==> src/rtl/simon_game_multi.sv <==
// Parametrised Simon memory game: LFSR-drawn pattern, replay/verify rounds, win/lose flags.
// Optional player timeout in WAIT_PLAYER is enabled by defining SIMON_TIMEOUT_EN.
module simon_game_multi #(
  parameter int NUM_CH       = 4,
  parameter int GAME_LIMIT   = 6,
  parameter int CLKS_PER_SEC = 25000000,
  parameter int TIMEOUT_SECS = 3
) (
  input  logic              i_Clk,
  input  logic              i_Rst_L,
  input  logic [NUM_CH-1:0] i_Switch,
  output logic [NUM_CH-1:0] o_LED,
  output logic [7:0]        o_Score,
  output logic              o_Win,
  output logic              o_Lose
);
  localparam int CH_W  = $clog2(NUM_CH);
  // One counter serves both the display period and the (longer) player timeout.
  localparam int TMR_W = $clog2(TIMEOUT_SECS * CLKS_PER_SEC + 1);
  localparam logic [TMR_W-1:0] CLK_LAST = TMR_W'(CLKS_PER_SEC - 1);
`ifdef SIMON_TIMEOUT_EN
  localparam logic [TMR_W-1:0] TO_LAST = TMR_W'(TIMEOUT_SECS * CLKS_PER_SEC - 1);
`endif

  typedef enum logic [2:0] {
    IDLE, START, PAT_OFF, PAT_SHOW, WAIT_PLAYER, INCR, WIN, LOSE
  } state_t;

  state_t            state, state_next;
  logic [21:0]       lfsr;
  logic [NUM_CH-1:0] sw_prev;
  logic [7:0]        score, score_next;
  logic [7:0]        index, index_next;
  logic [TMR_W-1:0]  tmr, tmr_next;
  logic [CH_W-1:0]   pattern  [GAME_LIMIT];
  logic [CH_W-1:0]   pat_load [GAME_LIMIT];
  logic [CH_W-1:0]   cur_ch;
  logic [NUM_CH-1:0] exp_oh;
  logic [NUM_CH-1:0] press;
  logic              press_any;
  logic              start_combo;

  assign press       = i_Switch & ~sw_prev;
  assign press_any   = |press;
  assign start_combo = i_Switch[0] & i_Switch[1];

  // Entry k takes CH_W LFSR bits starting at CH_W*k, wrapping around bit 21.
  for (genvar gi = 0; gi < GAME_LIMIT; gi++) begin : gen_pat_load
    for (genvar gb = 0; gb < CH_W; gb++) begin : gen_bit
      assign pat_load[gi][gb] = lfsr[(CH_W * gi + gb) % 22];
    end
  end

  always_comb begin
    cur_ch = '0;
    for (int k = 0; k < GAME_LIMIT; k++) begin
      if (index == 8'(k)) cur_ch = pattern[k];
    end
    exp_oh         = '0;
    exp_oh[cur_ch] = 1'b1;
  end

  always_ff @(posedge i_Clk or negedge i_Rst_L) begin
    if (!i_Rst_L) begin
      state   <= IDLE;
      lfsr    <= 22'h000001;
      sw_prev <= '0;
      score   <= '0;
      index   <= '0;
      tmr     <= '0;
    end else begin
      state   <= state_next;
      lfsr    <= {lfsr[20:0], ~(lfsr[21] ^ lfsr[20])};
      sw_prev <= i_Switch;
      score   <= score_next;
      index   <= index_next;
      tmr     <= tmr_next;
    end
  end

  always_ff @(posedge i_Clk or negedge i_Rst_L) begin
    if (!i_Rst_L) begin
      for (int k = 0; k < GAME_LIMIT; k++) pattern[k] <= '0;
    end else if (state == START) begin
      for (int k = 0; k < GAME_LIMIT; k++) pattern[k] <= pat_load[k];
    end
  end

  always_comb begin
    state_next = state;
    score_next = score;
    index_next = index;
    tmr_next   = '0;
    case (state)
      IDLE, WIN, LOSE: begin
        if (start_combo) state_next = START;
      end
      START: begin
        score_next = '0;
        index_next = '0;
        state_next = PAT_OFF;
      end
      PAT_OFF: begin
        tmr_next = tmr + 1'b1;
        if (tmr == CLK_LAST) begin
          tmr_next = '0;
          if (index <= score) begin
            state_next = PAT_SHOW;
          end else begin
            index_next = '0;
            state_next = WAIT_PLAYER;
          end
        end
      end
      PAT_SHOW: begin
        tmr_next = tmr + 1'b1;
        if (tmr == CLK_LAST) begin
          tmr_next   = '0;
          index_next = index + 8'd1;
          state_next = PAT_OFF;
        end
      end
      WAIT_PLAYER: begin
        // Multi-edge presses (including the start combo) never equal a one-hot and lose.
        if (press == exp_oh) begin
          if (index == score) state_next = INCR;
          else                index_next = index + 8'd1;
        end else if (press_any) begin
          state_next = LOSE;
        end
`ifdef SIMON_TIMEOUT_EN
        else if (tmr == TO_LAST) begin
          state_next = LOSE;
        end else begin
          tmr_next = tmr + 1'b1;
        end
`endif
      end
      INCR: begin
        score_next = score + 8'd1;
        index_next = '0;
        if (score + 8'd1 == 8'(GAME_LIMIT)) state_next = WIN;
        else                                state_next = PAT_OFF;
      end
      default: state_next = IDLE;
    endcase
  end

  always_comb begin
    o_LED   = '0;
    o_Score = score;
    o_Win   = 1'b0;
    o_Lose  = 1'b0;
    case (state)
      PAT_SHOW:    o_LED = exp_oh;
      WAIT_PLAYER: o_LED = i_Switch;
      WIN: begin
        o_Win   = 1'b1;
        o_Score = 8'(GAME_LIMIT);
        o_LED   = '1;
      end
      LOSE: begin
        o_Lose  = 1'b1;
        o_Score = 8'hFF;
      end
      default: ;
    endcase
  end
endmodule
==> config.mk <==
export PLATFORM = asap7
export DESIGN_NAME = simon_game_multi
export DESIGN_NICKNAME = d
export VERILOG_FILES = /design/src/rtl/simon_game_multi.sv
export SDC_FILE = /design/constraint.sdc
export NUM_CORES = 1
export LEC_CHECK = 0
export BUFFER_PORTS_ARGS = -buffer_cell BUFx3_ASAP7_75t_R
export CAP_MARGIN = 25
export CORE_MARGIN = 3
export CORE_UTILIZATION = 50
export CORNER = BC
export DETAILED_ROUTE_END_ITERATION = 12
export PLACE_DENSITY = 0.7
export SLEW_MARGIN = 30
export SYNTH_ARGS = -nofsm -noshare
export SYNTH_HDL_FRONTEND = slang
export SYNTH_SLANG_ARGS = --single-unit
export TNS_END_PERCENT = 50
==> constraint.sdc <==
# times in ps, capacitances in fF
create_clock -name i_Clk -period 376 [get_ports i_Clk]
set_input_delay 37.6 -clock i_Clk [delete_from_list [all_inputs] [get_ports i_Clk]]
set_output_delay 37.6 -clock i_Clk [all_outputs]
set_load 10 [all_outputs]
==> results of run 1 <==
flip-flops by register name, summed over array words and instances (netlist names):
| signal | flops |
|---|---|
| lfsr | 22 |
| tmr | 27 |
| state | 3 |
| sw_prev | 4 |
| score | 8 |
| index | 8 |
| pattern | 12 |
cells in the final DEF, fill, tap and decap left out, types with 2 or more instances in the layout:
cell,instances
NAND2x1,47
AOI21x1,8
OA211x2,9
OR3x4,5
INVx1,50
OA21x2,27
AND3x1,32
AOI22x1,2
BUFx4,9
BUFx2,6
AND4x1,17
OAI21x1,10
NOR2x1,11
DFFASRHQNx1,84
OR4x1,3
INVx3,3
AO221x1,11
OR3x1,13
AND5x1,9
AO32x1,5
AO22x1,6
OR5x1,3
TIEHIx1,84
XOR2x2,6
OR4x2,3
OR2x2,11
AO21x1,16
XNOR2x2,7
BUFx3,23
AND2x2,24
routing by layer:
layer | up-vias | wire [um]
M1 | 1685 | -
M2 | 2495 | 500
M3 | 203 | 590
M4 | 20 | 98
M5 | 3 | 23
M6 | 0 | 1
M7 | - | 0
cells by family after synthesis:
logic type                share of synthesized area [%]
and+or+nand+nor                                   25.73
other                                           0.06604
DFF                                               48.07
xor gates and xnor gates                          3.148
buffers and inverters                             5.965
AOI/OAI and AO/OA                                 17.02
stage by stage:
step,instance area [sq um],power [uW],util (%),hold WS (ps),setup WS [ps]
2_1_floorplan,69.87,235.8,-,11.81,31.81
3_3_place_gp,72.51,245.8,57.21,31.48,38.00
3_5_place_dp,72.51,246.0,57.21,31.33,35.52
4_1_cts,74.68,460.3,58.93,0.4936,30.79
5_1_grt,74.68,471.7,58.93,0.1573,22.78
6_report,74.68,456.2,58.93,2.428,28.84
cell usage after synthesis (all sizes together):
| master | count |
|---|---|
| DFFASRHQN | 84 |
| AO221 | 11 |
| AND5 | 9 |
| XOR2 | 6 |
| OA22 | 1 |
| OR4 | 6 |
| INV | 50 |
| AOI22 | 2 |
| TIEHI | 1 |
| OR2 | 12 |
| AOI21 | 8 |
| OR5 | 3 |
| AO211 | 1 |
| AND2 | 25 |
| AO222 | 1 |
| AND4 | 17 |
| AND3 | 32 |
| NOR3 | 1 |
| OA211 | 9 |
| AO22 | 6 |
| BUF | 24 |
| OAI22 | 1 |
| NOR2 | 11 |
| XNOR2 | 7 |
| AO21 | 16 |
| OR3 | 19 |
| NAND2 | 47 |
| OA21 | 27 |
| OAI21 | 10 |
| AO32 | 5 |
final cells by class:
cell class / count / area [sq um]
tap: 82 / 2.391
sequential: 84 / 31.84
clock buffer: 11 / 1.327
multi-input combinational: 293 / 30.40
inverter: 50 / 2.187
tie: 84 / 3.674
clock inverter: 5 / 0.4082
timing repair buffer: 29 / 2.449
fill: 674 / 52.05
power by group through the flow:
stage               Combinational [uW]  Clock [uW]  Sequential (uW)
detailed placement                21.2           0              225
finish                            22.8         215              218
floorplan                         11.3           0              225
global route                      24.8         229              218
global placement                  21.0           0              225
CTS                               22.7         220              218
repair_timing:
action / CTS / global route
endpoints found under the hold margin: 4 / 0
setup buffers: 0 / 0
hold buffers: 6 / 0
gates resized for setup: 0 / 0
endpoints found under the setup margin: 0 / 0
path summary, 6_finish.rpt:
kind                                   endpoint  cells past startpoint
max in group asynchronous     lfsr[0]$_DFF_PN1_                      1
hold / removal             sw_prev[0]$_DFF_PN0_                      2
hold reg to reg              lfsr[16]$_DFF_PN0_                      1
min in group asynchronous  state[2]$_DFFE_PN0P_                      1
setup reg to reg              tmr[26]$_DFF_PN0_                      8
setup / recovery              tmr[26]$_DFF_PN0_                      8
==> key figures, run 1 <==
Status
  • Run status: finished, final reports clean

Logic synthesis
  • Post-Synthesis Cell Area: 66.24 sq um
  • Post-synthesis sequential area ratio: 48.07%
  • Mapped Cells: 452
  • Synth area leader: DFFASRHQNx1
  • Synth warn: 1
  • Synth top area share: 48.07%
  • Synth top area cells: DFFASRHQNx1 (48%), NAND2x1 (6.2%), AND3x1 (4.2%)
  • Syn avg cell area: 0.1465 sq um
  • Distinct cell type count after synthesis: 36
  • Number of synthesized register bits: 84

Drt
  • DR iter-0 viols: 116
  • Final wirelength: 1215 um
  • DR pass1 iterations: 4
  • Routed vias/inst: 6.906
  • Avg WL per Cell: 1.904 um
  • DRC errors left: 0
  • Detail Route Antenna Nets: 0
  • Vias: 4406

GRT
  • Largest net degree at the start of global routing: 66
  • Vias in the first global route: 4158
  • Total grt overflow: 0
  • M4 usage: 1.190%
  • M3 usage: 9.417%
  • M2 GRT Util: 11.79%
  • Tot GR Track Use: 4.904%
  • First-pass GRT wire length: 1995 um
  • GRT busiest layer: M2

Power and ir drop
  • Clock share of power: 47.2%
  • Internal Power: 317.1 uW
  • Power share of the combinational group: 5.0%
  • Maximum vdd drop: 2.549 mV
  • P_leak: 0.03949 uW
  • Sequential power share: 47.8%
  • Sw Pwr: 139.1 uW
  • Switching Fraction: 30.49%
  • Power per cell area: 6109 nW/um^2

CTS
  • CTS Buf Count: 9
  • Clock transition at the registers of the reported paths: 19 ps
  • Root Driver: BUFx4
  • Max clock buf depth: 2
  • H-Tree Level Count: 3
  • Worst-skew pair later-pin latency: 48 ps
  • CTS tree: done
  • CTS sink cnt: 84

Hold path
  • Worst hold path class: input pin to flip-flop
  • Hold_sp: i_Switch[0]

STA
  • Setup TNS: 0 ps
  • Crit share post-route: 92.33%
  • Headroom to the max-slew limit: 45.61%
  • Actual slew at the worst max-slew pin: 174.0 ps
  • FMAX: 2881 MHz
  • Final number of hold-violating endpoints: 0
  • Final Max Tran Viols: 0
  • Clock period minus worst slack: 347.2 ps
  • Setup violations, final: 0
  • RSZ-0062 raised after global routing: false
  • Clk_skew: 3.055 ps

Setup path
  • CP max FO: 6
  • R2R setup slack: 29 ps
  • Critical path's largest stage delay: 57 ps
  • Critical path, cell by cell: OR5x1 -> OR4x2 -> OR5x1 -> OR4x2 -> OR3x2 -> OR5x1 -> XOR2x2 -> AND2x4
  • Slowest-stage cell, CP: DFFASRHQNx1
  • Crit. End Element: flip-flop
  • Worst r2r src: tmr[0]$_DFF_PN0_
  • Worst Path Arrival: 382 ps
  • Worst setup SP type: flip-flop
  • Start point of the critical path: tmr[0]$_DFF_PN0_
  • Most common cell on crit path: OR5x1
  • Delay-heaviest family, CP: simple AND/OR/NAND/NOR gates
  • Buf/Inv on CP: 0
  • Req. time, crit path: 411 ps
  • Crit path kind: flip-flop to flip-flop

Floorplan
  • Initial Util: 52.27%
  • Core ar.: 126.7 sq um
  • Die Span Y: 17.51 um
  • Die ar.: 306.6 sq um
  • FP Rows: 41
  • Die width: 17.51 um
  • IO Pins: 20

Placed design
  • Number of port buffers: 19
  • Placed Cells: 616
  • Post-DP HPWL: 896.6 um
  • RD Place Congestion: 0.5479

Layout
  • Share of cells above drive strength 1: 25.72%
  • Nets@finish: 557
  • Final cell count without fillers: 638
  • Synthesis-to-finish area growth: 12.74%
  • Diodes inserted: 0

Flow run
  • Max Cap Viol: 0
Power figures use the tool's default switching activity.
==> run 2, diff against run 1 <==
--- a/config.mk
+++ b/config.mk
@@ -7,11 +7,13 @@
 export LEC_CHECK = 0
 export BUFFER_PORTS_ARGS = -buffer_cell BUFx3_ASAP7_75t_R
 export CAP_MARGIN = 25
+export CORE_ASPECT_RATIO = 0.7
 export CORE_MARGIN = 3
 export CORE_UTILIZATION = 50
 export CORNER = BC
 export DETAILED_ROUTE_END_ITERATION = 12
 export PLACE_DENSITY = 0.7
+export SETUP_SLACK_MARGIN = 50.0
 export SLEW_MARGIN = 30
 export SYNTH_ARGS = -nofsm -noshare
 export SYNTH_HDL_FRONTEND = slang
==> run 2 against run 1 <==
The run now ends with hold timing unresolved. Register-to-register slack improved by 26 ps. Cell area rose by 0.86%. Via count increased by 4.1%. Sequential cell count stayed put. Setup slack improved by 26 ps. Total power increased by 1.6%.
==> key figures, run 2 (same netlist as run 1, synthesis figures left out) <==
Drt
  • Detail Route Antenna Nets: 0 (unchanged)
  • Final wirelength: 1234 um (was 1215 um)
  • Vias: 4587 (was 4406)
  • DR pass1 iterations: 4 (unchanged)
  • DRC errors left: 0 (unchanged)
  • Avg WL per Cell: 1.956 um (was 1.904 um)
  • Routed vias/inst: 7.269 (was 6.906)
  • DR iter-0 viols: 158 (was 116)

Setup path
  • Crit path kind: flip-flop to flip-flop (unchanged)
  • CP max FO: 6 (unchanged)
  • Worst Path Arrival: 357 ps (was 382 ps)
  • Crit. End Element: flip-flop (unchanged)
  • Worst setup SP type: flip-flop (unchanged)
  • Req. time, crit path: 412 ps (was 411 ps)

Power and ir drop
  • Power per cell area: 6156 nW/um^2 (was 6109 nW/um^2)
  • Maximum vdd drop: 2.212 mV (was 2.549 mV)
  • P_leak: 0.04036 uW (was 0.03949 uW)
  • Tot Pwr: 463.7 uW (was 456.2 uW)

Layout
  • Commonest non-fill, non-tap cells in the layout: DFFASRHQNx1 (84), TIEHIx1 (84), INVx1 (50) (unchanged)
  • Diodes inserted: 0 (unchanged)
  • Largest reg by FF count: tmr (unchanged)
  • Share of cells above drive strength 1: 26.64% (was 25.72%)
  • Final cell count without fillers: 631 (was 638)
  • Multi-input logic area: 30.40 sq um (unchanged)
  • Nets@finish: 564 (was 557)
  • Fill count: 665 (was 674)
  • Top flop regs: tmr x27, lfsr x22, pattern x12 (unchanged)
  • Synthesis-to-finish area growth: 13.71% (was 12.74%)
  • Sequential cell area: 31.84 sq um (unchanged)
  • Max reg flops: 27 (unchanged)

CTS
  • Worst-skew pair later-pin latency: 49 ps (was 48 ps)
  • Max clock buf depth: 2 (unchanged)
  • Clock transition at the registers of the reported paths: 21 ps (was 19 ps)
  • CTS tree: done (unchanged)
  • H-Tree Level Count: 3 (unchanged)
  • CTS sink cnt: 84 (unchanged)
  • Root Driver: BUFx4 (unchanged)
  • CTS Buf Count: 9 (unchanged)

Status
  • Failing checks: hold timing
  • Run status: finished with violations (was finished, final reports clean)

STA
  • Actual slew at the worst max-slew pin: 172.7 ps (was 174.0 ps)
  • FMAX: 3116 MHz (was 2881 MHz)
  • Clock period minus worst slack: 320.9 ps (was 347.2 ps)
  • Hold Slack: -0.06677 ps (was 2.428 ps)
  • Final Max Tran Viols: 0 (unchanged)
  • Setup violations, final: 0 (unchanged)
  • Headroom to the max-slew limit: 46.02% (was 45.61%)
  • Crit share post-route: 85.35% (was 92.33%)
  • Final number of hold-violating endpoints: 1 (was 0)
  • Final worst slack: 55.09 ps (was 28.84 ps)
  • RSZ-0062 raised after global routing: false (unchanged)
  • Setup TNS: 0 ps (unchanged)
  • Clk_skew: 3.562 ps (was 3.055 ps)

Floorplan
  • Die width: 19.76 um (was 17.51 um)
  • IO Pins: 20 (unchanged)
  • FP Rows: 34 (was 41)
  • Die ar.: 308.8 sq um (was 306.6 sq um)
  • Core ar.: 125.9 sq um (was 126.7 sq um)
  • Die Span Y: 15.63 um (was 17.51 um)
  • Initial Util: 52.61% (was 52.27%)

Placed design
  • Placed Cells: 602 (was 616)
  • Post-DP HPWL: 882.4 um (was 896.6 um)
  • Number of port buffers: 19 (unchanged)
  • Setup WS pre-CTS: 46.57 ps (was 35.52 ps)
  • RD Place Congestion: 0.5739 (was 0.5479)

GRT
  • Tot GR Track Use: 4.884% (was 4.904%)
  • Total grt overflow: 0 (unchanged)
  • Largest net degree at the start of global routing: 62 (was 66)
  • First-pass GRT wire length: 2032 um (was 1995 um)
  • Vias in the first global route: 4061 (was 4158)

Flow run
  • Max Cap Viol: 0 (unchanged)

Hold path
  • Worst hold path class: input pin to async pin (was input pin to flip-flop)
[run 2: path summary, 6_finish.rpt]
kind                                        endpoint               start  slack (ps)  depth (start not counted)
worst min register to register    lfsr[17]$_DFF_PN0_  lfsr[16]$_DFF_PN0_          30                          1
min in group i_Clk              sw_prev[3]$_DFF_PN0_         i_Switch[3]          12                          3
worst min-delay path               tmr[24]$_DFF_PN0_             i_Rst_L       -0.07                          1
worst max-delay path               tmr[26]$_DFF_PN0_    tmr[3]$_DFF_PN0_          55                          8
worst max register to register     tmr[26]$_DFF_PN0_    tmr[3]$_DFF_PN0_          55                          8
max in group asynchronous          lfsr[0]$_DFF_PN1_             i_Rst_L         294                          1
[run 2: through the flow]
step / area, sq um / util [%] / hold WS [ps]
3_5_place_dp: 72.10 / 57.26 / 31.26
3_3_place_gp: 72.10 / 57.26 / 31.45
6_report: 75.32 / 59.82 / -0.06677
4_1_cts: 75.23 / 59.75 / 7.563
2_1_floorplan: 69.87 / - / 11.81
5_1_grt: 75.32 / 59.82 / 2.013
[run 2: layer usage]
metal  global-route usage [%]  share of wire (%)  vias to the layer above  wire length (um)
M7                          0                  0                        -                 0
M6                          0                  0                        0                 0
M5                      1.031                1.7                        0                21
M4                      1.538                9.9                       27               122
M3                      8.466                 44                      283               547
M2                      12.86                 44                     2578               542
M1                          -                  -                     1699                 -
[run 2: critical path: stages, from the launching register on]
cell         delay (ps)
DFFASRHQNx1          47
OR5x1                37
OR4x2                39
OR5x1                38
OR4x2                36
OR3x2                34
OR5x1                36
XOR2x2               27
AND2x4               13
[run 2: repair_timing]
item                                    4_1_cts  5_1_grt
hold endpoints to repair                      4        0
setup buffers                                 4        1
endpoints found under the setup margin        1        1
pin swaps                                     1        0
resized for setup                             0        0
hold buffers                                  8        0
[run 2: report_power, final]
part / internal, uW / switching [uW] / total (uW)
Sequential: 217 / 0.574 / 218
Clock: 89.2 / 134 / 223
Combinational: 5.11 / 18.1 / 23.3
[run 2: final cells by class]
class | instances | area share [%]
multi-input combinational | 293 | 40.36
clock buffer | 10 | 1.529
clock inverter | 6 | 1.394
tie | 84 | 4.878
sequential | 84 | 42.28
tap | 68 | 2.633
timing repair buffer | 36 | 4.026
inverter | 50 | 2.904
==> run 3, diff against run 2 <==
--- a/config.mk
+++ b/config.mk
@@ -5,6 +5,7 @@
 export SDC_FILE = /design/constraint.sdc
 export NUM_CORES = 1
 export LEC_CHECK = 0
+export ABC_AREA = 1
 export BUFFER_PORTS_ARGS = -buffer_cell BUFx3_ASAP7_75t_R
 export CAP_MARGIN = 25
 export CORE_ASPECT_RATIO = 0.7
@@ -12,10 +13,10 @@
 export CORE_UTILIZATION = 50
 export CORNER = BC
 export DETAILED_ROUTE_END_ITERATION = 12
+export GPL_TIMING_DRIVEN = 0
 export PLACE_DENSITY = 0.7
 export SETUP_SLACK_MARGIN = 50.0
 export SLEW_MARGIN = 30
 export SYNTH_ARGS = -nofsm -noshare
 export SYNTH_HDL_FRONTEND = slang
 export SYNTH_SLANG_ARGS = --single-unit
-export TNS_END_PERCENT = 50
==> run 3 against run 2 <==
The run now ends clean. Critical path type is now flip-flop to primary output. Highest routed layer unchanged. Global-route usage rose by 0.14 points. Critical endpoint is now o_LED[3]. Core utilization grew 1.0 points. Sequential share of layout area fell by 4.9 points.
==> key figures, run 3 <==
Setup path
  • Worst setup SP type: flip-flop (unchanged)
  • Most common cell on crit path: NAND2x2 (was OR5x1)
  • Worst r2r src: index[5]$_DFFE_PN0P_ (was tmr[3]$_DFF_PN0_)
  • Slowest-stage cell, CP: DFFASRHQNx1 (unchanged)
  • Worst Path Arrival: 281 ps (was 357 ps)
  • Critical path's largest stage delay: 54 ps (was 47 ps)
  • Worst Reg-to-Reg Cells: 15 (was 8)
  • Crit path kind: flip-flop to primary output (was flip-flop to flip-flop)
  • Req. time, crit path: 338 ps (was 412 ps)
  • FF-to-FF End: index[2]$_DFFE_PN0P_ (was tmr[26]$_DFF_PN0_)
  • R2R setup slack: 70 ps (was 55 ps)
  • Critical path, cell by cell: NAND2x2 -> NOR2x2 -> NAND3x1 -> OAI21x1 -> NOR2x2 -> NAND2x2 -> NAND2x2 -> INVx2 -> AO221x2 -> BUFx3 (was OR5x1 -> OR4x2 -> OR5x1 -> OR4x2 -> OR3x2 -> OR5x1 -> XOR2x2 -> AND2x4)
  • Crit. End Element: primary output (was flip-flop)
  • CP max FO: 6 (unchanged)

Logic synthesis
  • Number of synthesized register bits: 84 (unchanged)
  • Syn avg cell area: 0.1407 sq um (was 0.1465 sq um)
  • Synth area leader: DFFASRHQNx1 (unchanged)
  • Distinct cell type count after synthesis: 40 (was 36)
  • Commonest cells post-synth: INVx1 (94), DFFASRHQNx1 (84), NOR2x1 (53) (was DFFASRHQNx1 (84), INVx1 (50), NAND2x1 (47))
  • Synth top area share: 43.37% (was 48.07%)
  • Post-synthesis sequential area ratio: 43.37% (was 48.07%)
  • Mapped Cells: 522 (was 452)
  • Synth warn: 1 (unchanged)
  • Count leader, synth: INVx1 (was DFFASRHQNx1)
  • Post-Synthesis Cell Area: 73.43 sq um (was 66.24 sq um)
  • Synth top area cells: DFFASRHQNx1 (43%), NOR2x1 (6.3%), INVx1 (5.6%) (was DFFASRHQNx1 (48%), NAND2x1 (6.2%), AND3x1 (4.2%))
  • Main synth FF type: DFFASRHQNx1 (unchanged)
  • Asr flop ratio synth: 100.0% (unchanged)

Drt
  • DR iter-0 viols: 117 (was 158)
  • Final wirelength: 1349 um (was 1234 um)
  • DR pass1 iterations: 3 (was 4)
  • Avg WL per Cell: 1.830 um (was 1.956 um)
  • Routed vias/inst: 6.585 (was 7.269)
  • Detail Route Antenna Nets: 0 (unchanged)
  • DRC errors left: 0 (unchanged)
  • Vias: 4853 (was 4587)

Power and ir drop
  • Sequential power share: 22.8% (was 46.9%)
  • Switching Fraction: 51.66% (was 32.85%)
  • Internal Power: 723.8 uW (was 311.3 uW)
  • Maximum vdd drop: 6.435 mV (was 2.212 mV)
  • Power per cell area: 17560 nW/um^2 (was 6156 nW/um^2)
  • P_leak: 0.04356 uW (was 0.04036 uW)
  • Power share of the combinational group: 62.8% (was 5.0%)
  • Clock share of power: 14.4% (was 48.1%)
  • Sw Pwr: 773.7 uW (was 152.3 uW)

CTS
  • CTS tree: done (unchanged)
  • Root Driver: BUFx4 (unchanged)
  • H-Tree Level Count: 3 (unchanged)
  • CTS Buf Count: 9 (unchanged)
  • CTS sink cnt: 84 (unchanged)
  • Worst-skew pair later-pin latency: 48 ps (was 49 ps)
  • Clock transition at the registers of the reported paths: 21 ps (about the same)
  • Max clock buf depth: 2 (unchanged)

Floorplan
  • Die Span Y: 16.14 um (was 15.63 um)
  • Core ar.: 140.1 sq um (was 125.9 sq um)
  • Die ar.: 330.6 sq um (was 308.8 sq um)
  • Die width: 20.48 um (was 19.76 um)
  • IO Pins: 20 (unchanged)
  • FP Rows: 36 (was 34)
  • Initial Util: 52.39% (was 52.61%)

Status
  • Run status: finished, final reports clean (was finished with violations)

Layout
  • Synthesis-to-finish area growth: 16.14% (was 13.71%)
  • Nets@finish: 666 (was 564)
  • Sequential cell area: 31.84 sq um (unchanged)
  • Share of cells above drive strength 1: 24.96% (was 26.64%)
  • Fill count: 721 (was 665)
  • Largest reg by FF count: tmr (unchanged)
  • Commonest non-fill, non-tap cells in the layout: INVx1 (94), DFFASRHQNx1 (84), TIEHIx1 (84) (was DFFASRHQNx1 (84), TIEHIx1 (84), INVx1 (50))
  • Final cell count without fillers: 737 (was 631)
  • Max reg flops: 27 (unchanged)
  • Final Cell Area: 85.28 sq um (was 75.32 sq um)
  • Diodes inserted: 0 (unchanged)
  • Most common cell after layout, fill and taps aside: INVx1
  • Multi-input logic area: 36.23 sq um (was 30.40 sq um)
  • Top flop regs: tmr x27, lfsr x22, pattern x12 (unchanged)

STA
  • Setup violations, final: 0 (unchanged)
  • RSZ-0062 raised after global routing: true (was false)
  • Actual slew at the worst max-slew pin: 71.98 ps (was 172.7 ps)
  • Headroom to the max-slew limit: 77.51% (was 46.02%)
  • Clock period minus worst slack: 318.7 ps (was 320.9 ps)
  • FMAX: 3137 MHz (was 3116 MHz)
  • Final number of hold-violating endpoints: 0 (was 1)
  • Setup TNS: 0 ps (unchanged)
  • Crit share post-route: 84.77% (was 85.35%)
  • Final Max Tran Viols: 0 (unchanged)
  • Clk_skew: 3.760 ps (was 3.562 ps)

Hold path
  • Worst hold path class: input pin to async pin (unchanged)

Placed design
  • Area after DPL: 81.46 sq um (was 72.10 sq um)
  • RD Place Congestion: 0.5550 (was 0.5739)
  • Placed Cells: 698 (was 602)
  • Post-DP HPWL: 1033 um (was 882.4 um)
  • Number of port buffers: 19 (unchanged)

GRT
  • First-pass GRT wire length: 2225 um (was 2032 um)
  • Tot GR Track Use: 5.027% (was 4.884%)
  • Largest net degree at the start of global routing: 39 (was 62)
  • Vias in the first global route: 4522 (was 4061)
  • Total grt overflow: 0 (unchanged)

Flow run
  • Max Cap Viol: 0 (unchanged)
run 3: cell type report:
| class | count | area share [%] |
|---|---|---|
| clock buffer | 12 | 1.573 |
| sequential | 84 | 37.34 |
| buffer | 8 | 1.026 |
| timing repair buffer | 44 | 4.958 |
| tie | 84 | 4.308 |
| inverter | 101 | 5.403 |
| clock inverter | 4 | 0.4445 |
| multi-input combinational | 328 | 42.49 |
| tap | 72 | 2.462 |
run 3: per-layer routing:
layer / wire length [um] / vias to the layer above / global-route usage, %
M7: 0 / - / 0
M6: 0 / 0 / 0
M5: 14 / 0 / 0.7186
M4: 99 / 15 / 1.291
M3: 608 / 211 / 9.005
M2: 626 / 2755 / 13.45
M1: - / 1872 / -
run 3: worst max path at each step:
stage	depth (start not counted)	to	startpoint	slack, ps
2_1_floorplan	13	index[0]$_DFFE_PN0P_	index[3]$_DFFE_PN0P_	90
3_3_place_gp	13	index[3]$_DFFE_PN0P_	index[6]$_DFFE_PN0P_	66
3_5_place_dp	13	index[2]$_DFFE_PN0P_	index[6]$_DFFE_PN0P_	61
4_1_cts	13	index[2]$_DFFE_PN0P_	index[3]$_DFFE_PN0P_	53
5_1_grt	8	o_LED[1]	index[5]$_DFFE_PN0P_	46
6_report	10	o_LED[3]	index[5]$_DFFE_PN0P_	57
run 3: logic make-up after synthesis:
| kind of cell | share of synthesized area, % |
|---|---|
| AOI/OAI and AO/OA | 17.36 |
| xor gates and xnor gates | 1.529 |
| adders and majority gates | 0.1787 |
| buffers and inverters | 7.466 |
| DFF | 43.37 |
| other | 0.05957 |
| and+or+nand+nor | 30.04 |
run 3: worst max-delay path, delay by kind of cell (launching register included):
family                 cells  cell delay [ps]
AND/OR/NAND/NOR            6              102
AO/OA/AOI/OAI              2               40
buffers and inverters      2               28
flip-flops                 1               54
run 3: metrics by stage:
step                power [uW]  setup slack, ps  utilization (%)  hold WS (ps)
finish                    1498            57.27            60.85         6.641
global route              1554            46.15            60.85         5.095
CTS                       1495            53.37            60.50         6.998
detailed placement        1257            61.39            58.13         31.64
global placement          1248            65.66            57.67         31.38
floorplan                 1118            89.69                -         11.81
run 3: timing repair:
action / CTS / global route
endpoints found under the hold margin: 16 / 0
hold buffers: 10 / 0
setup buffers: 10 / 3
pin swaps: 2 / 4
gates resized for setup: 0 / 3
setup endpoints to repair: 3 / 11
run 3: power by group through the flow:
stage / Clock, uW / Sequential (uW) / Combinational, uW
after global routing: 230 / 343 / 981
final: 215 / 342 / 941
after global placement: 0 / 350 / 898
after floorplan: 0 / 346 / 772
after detailed placement: 0 / 350 / 908
after CTS: 218 / 341 / 935
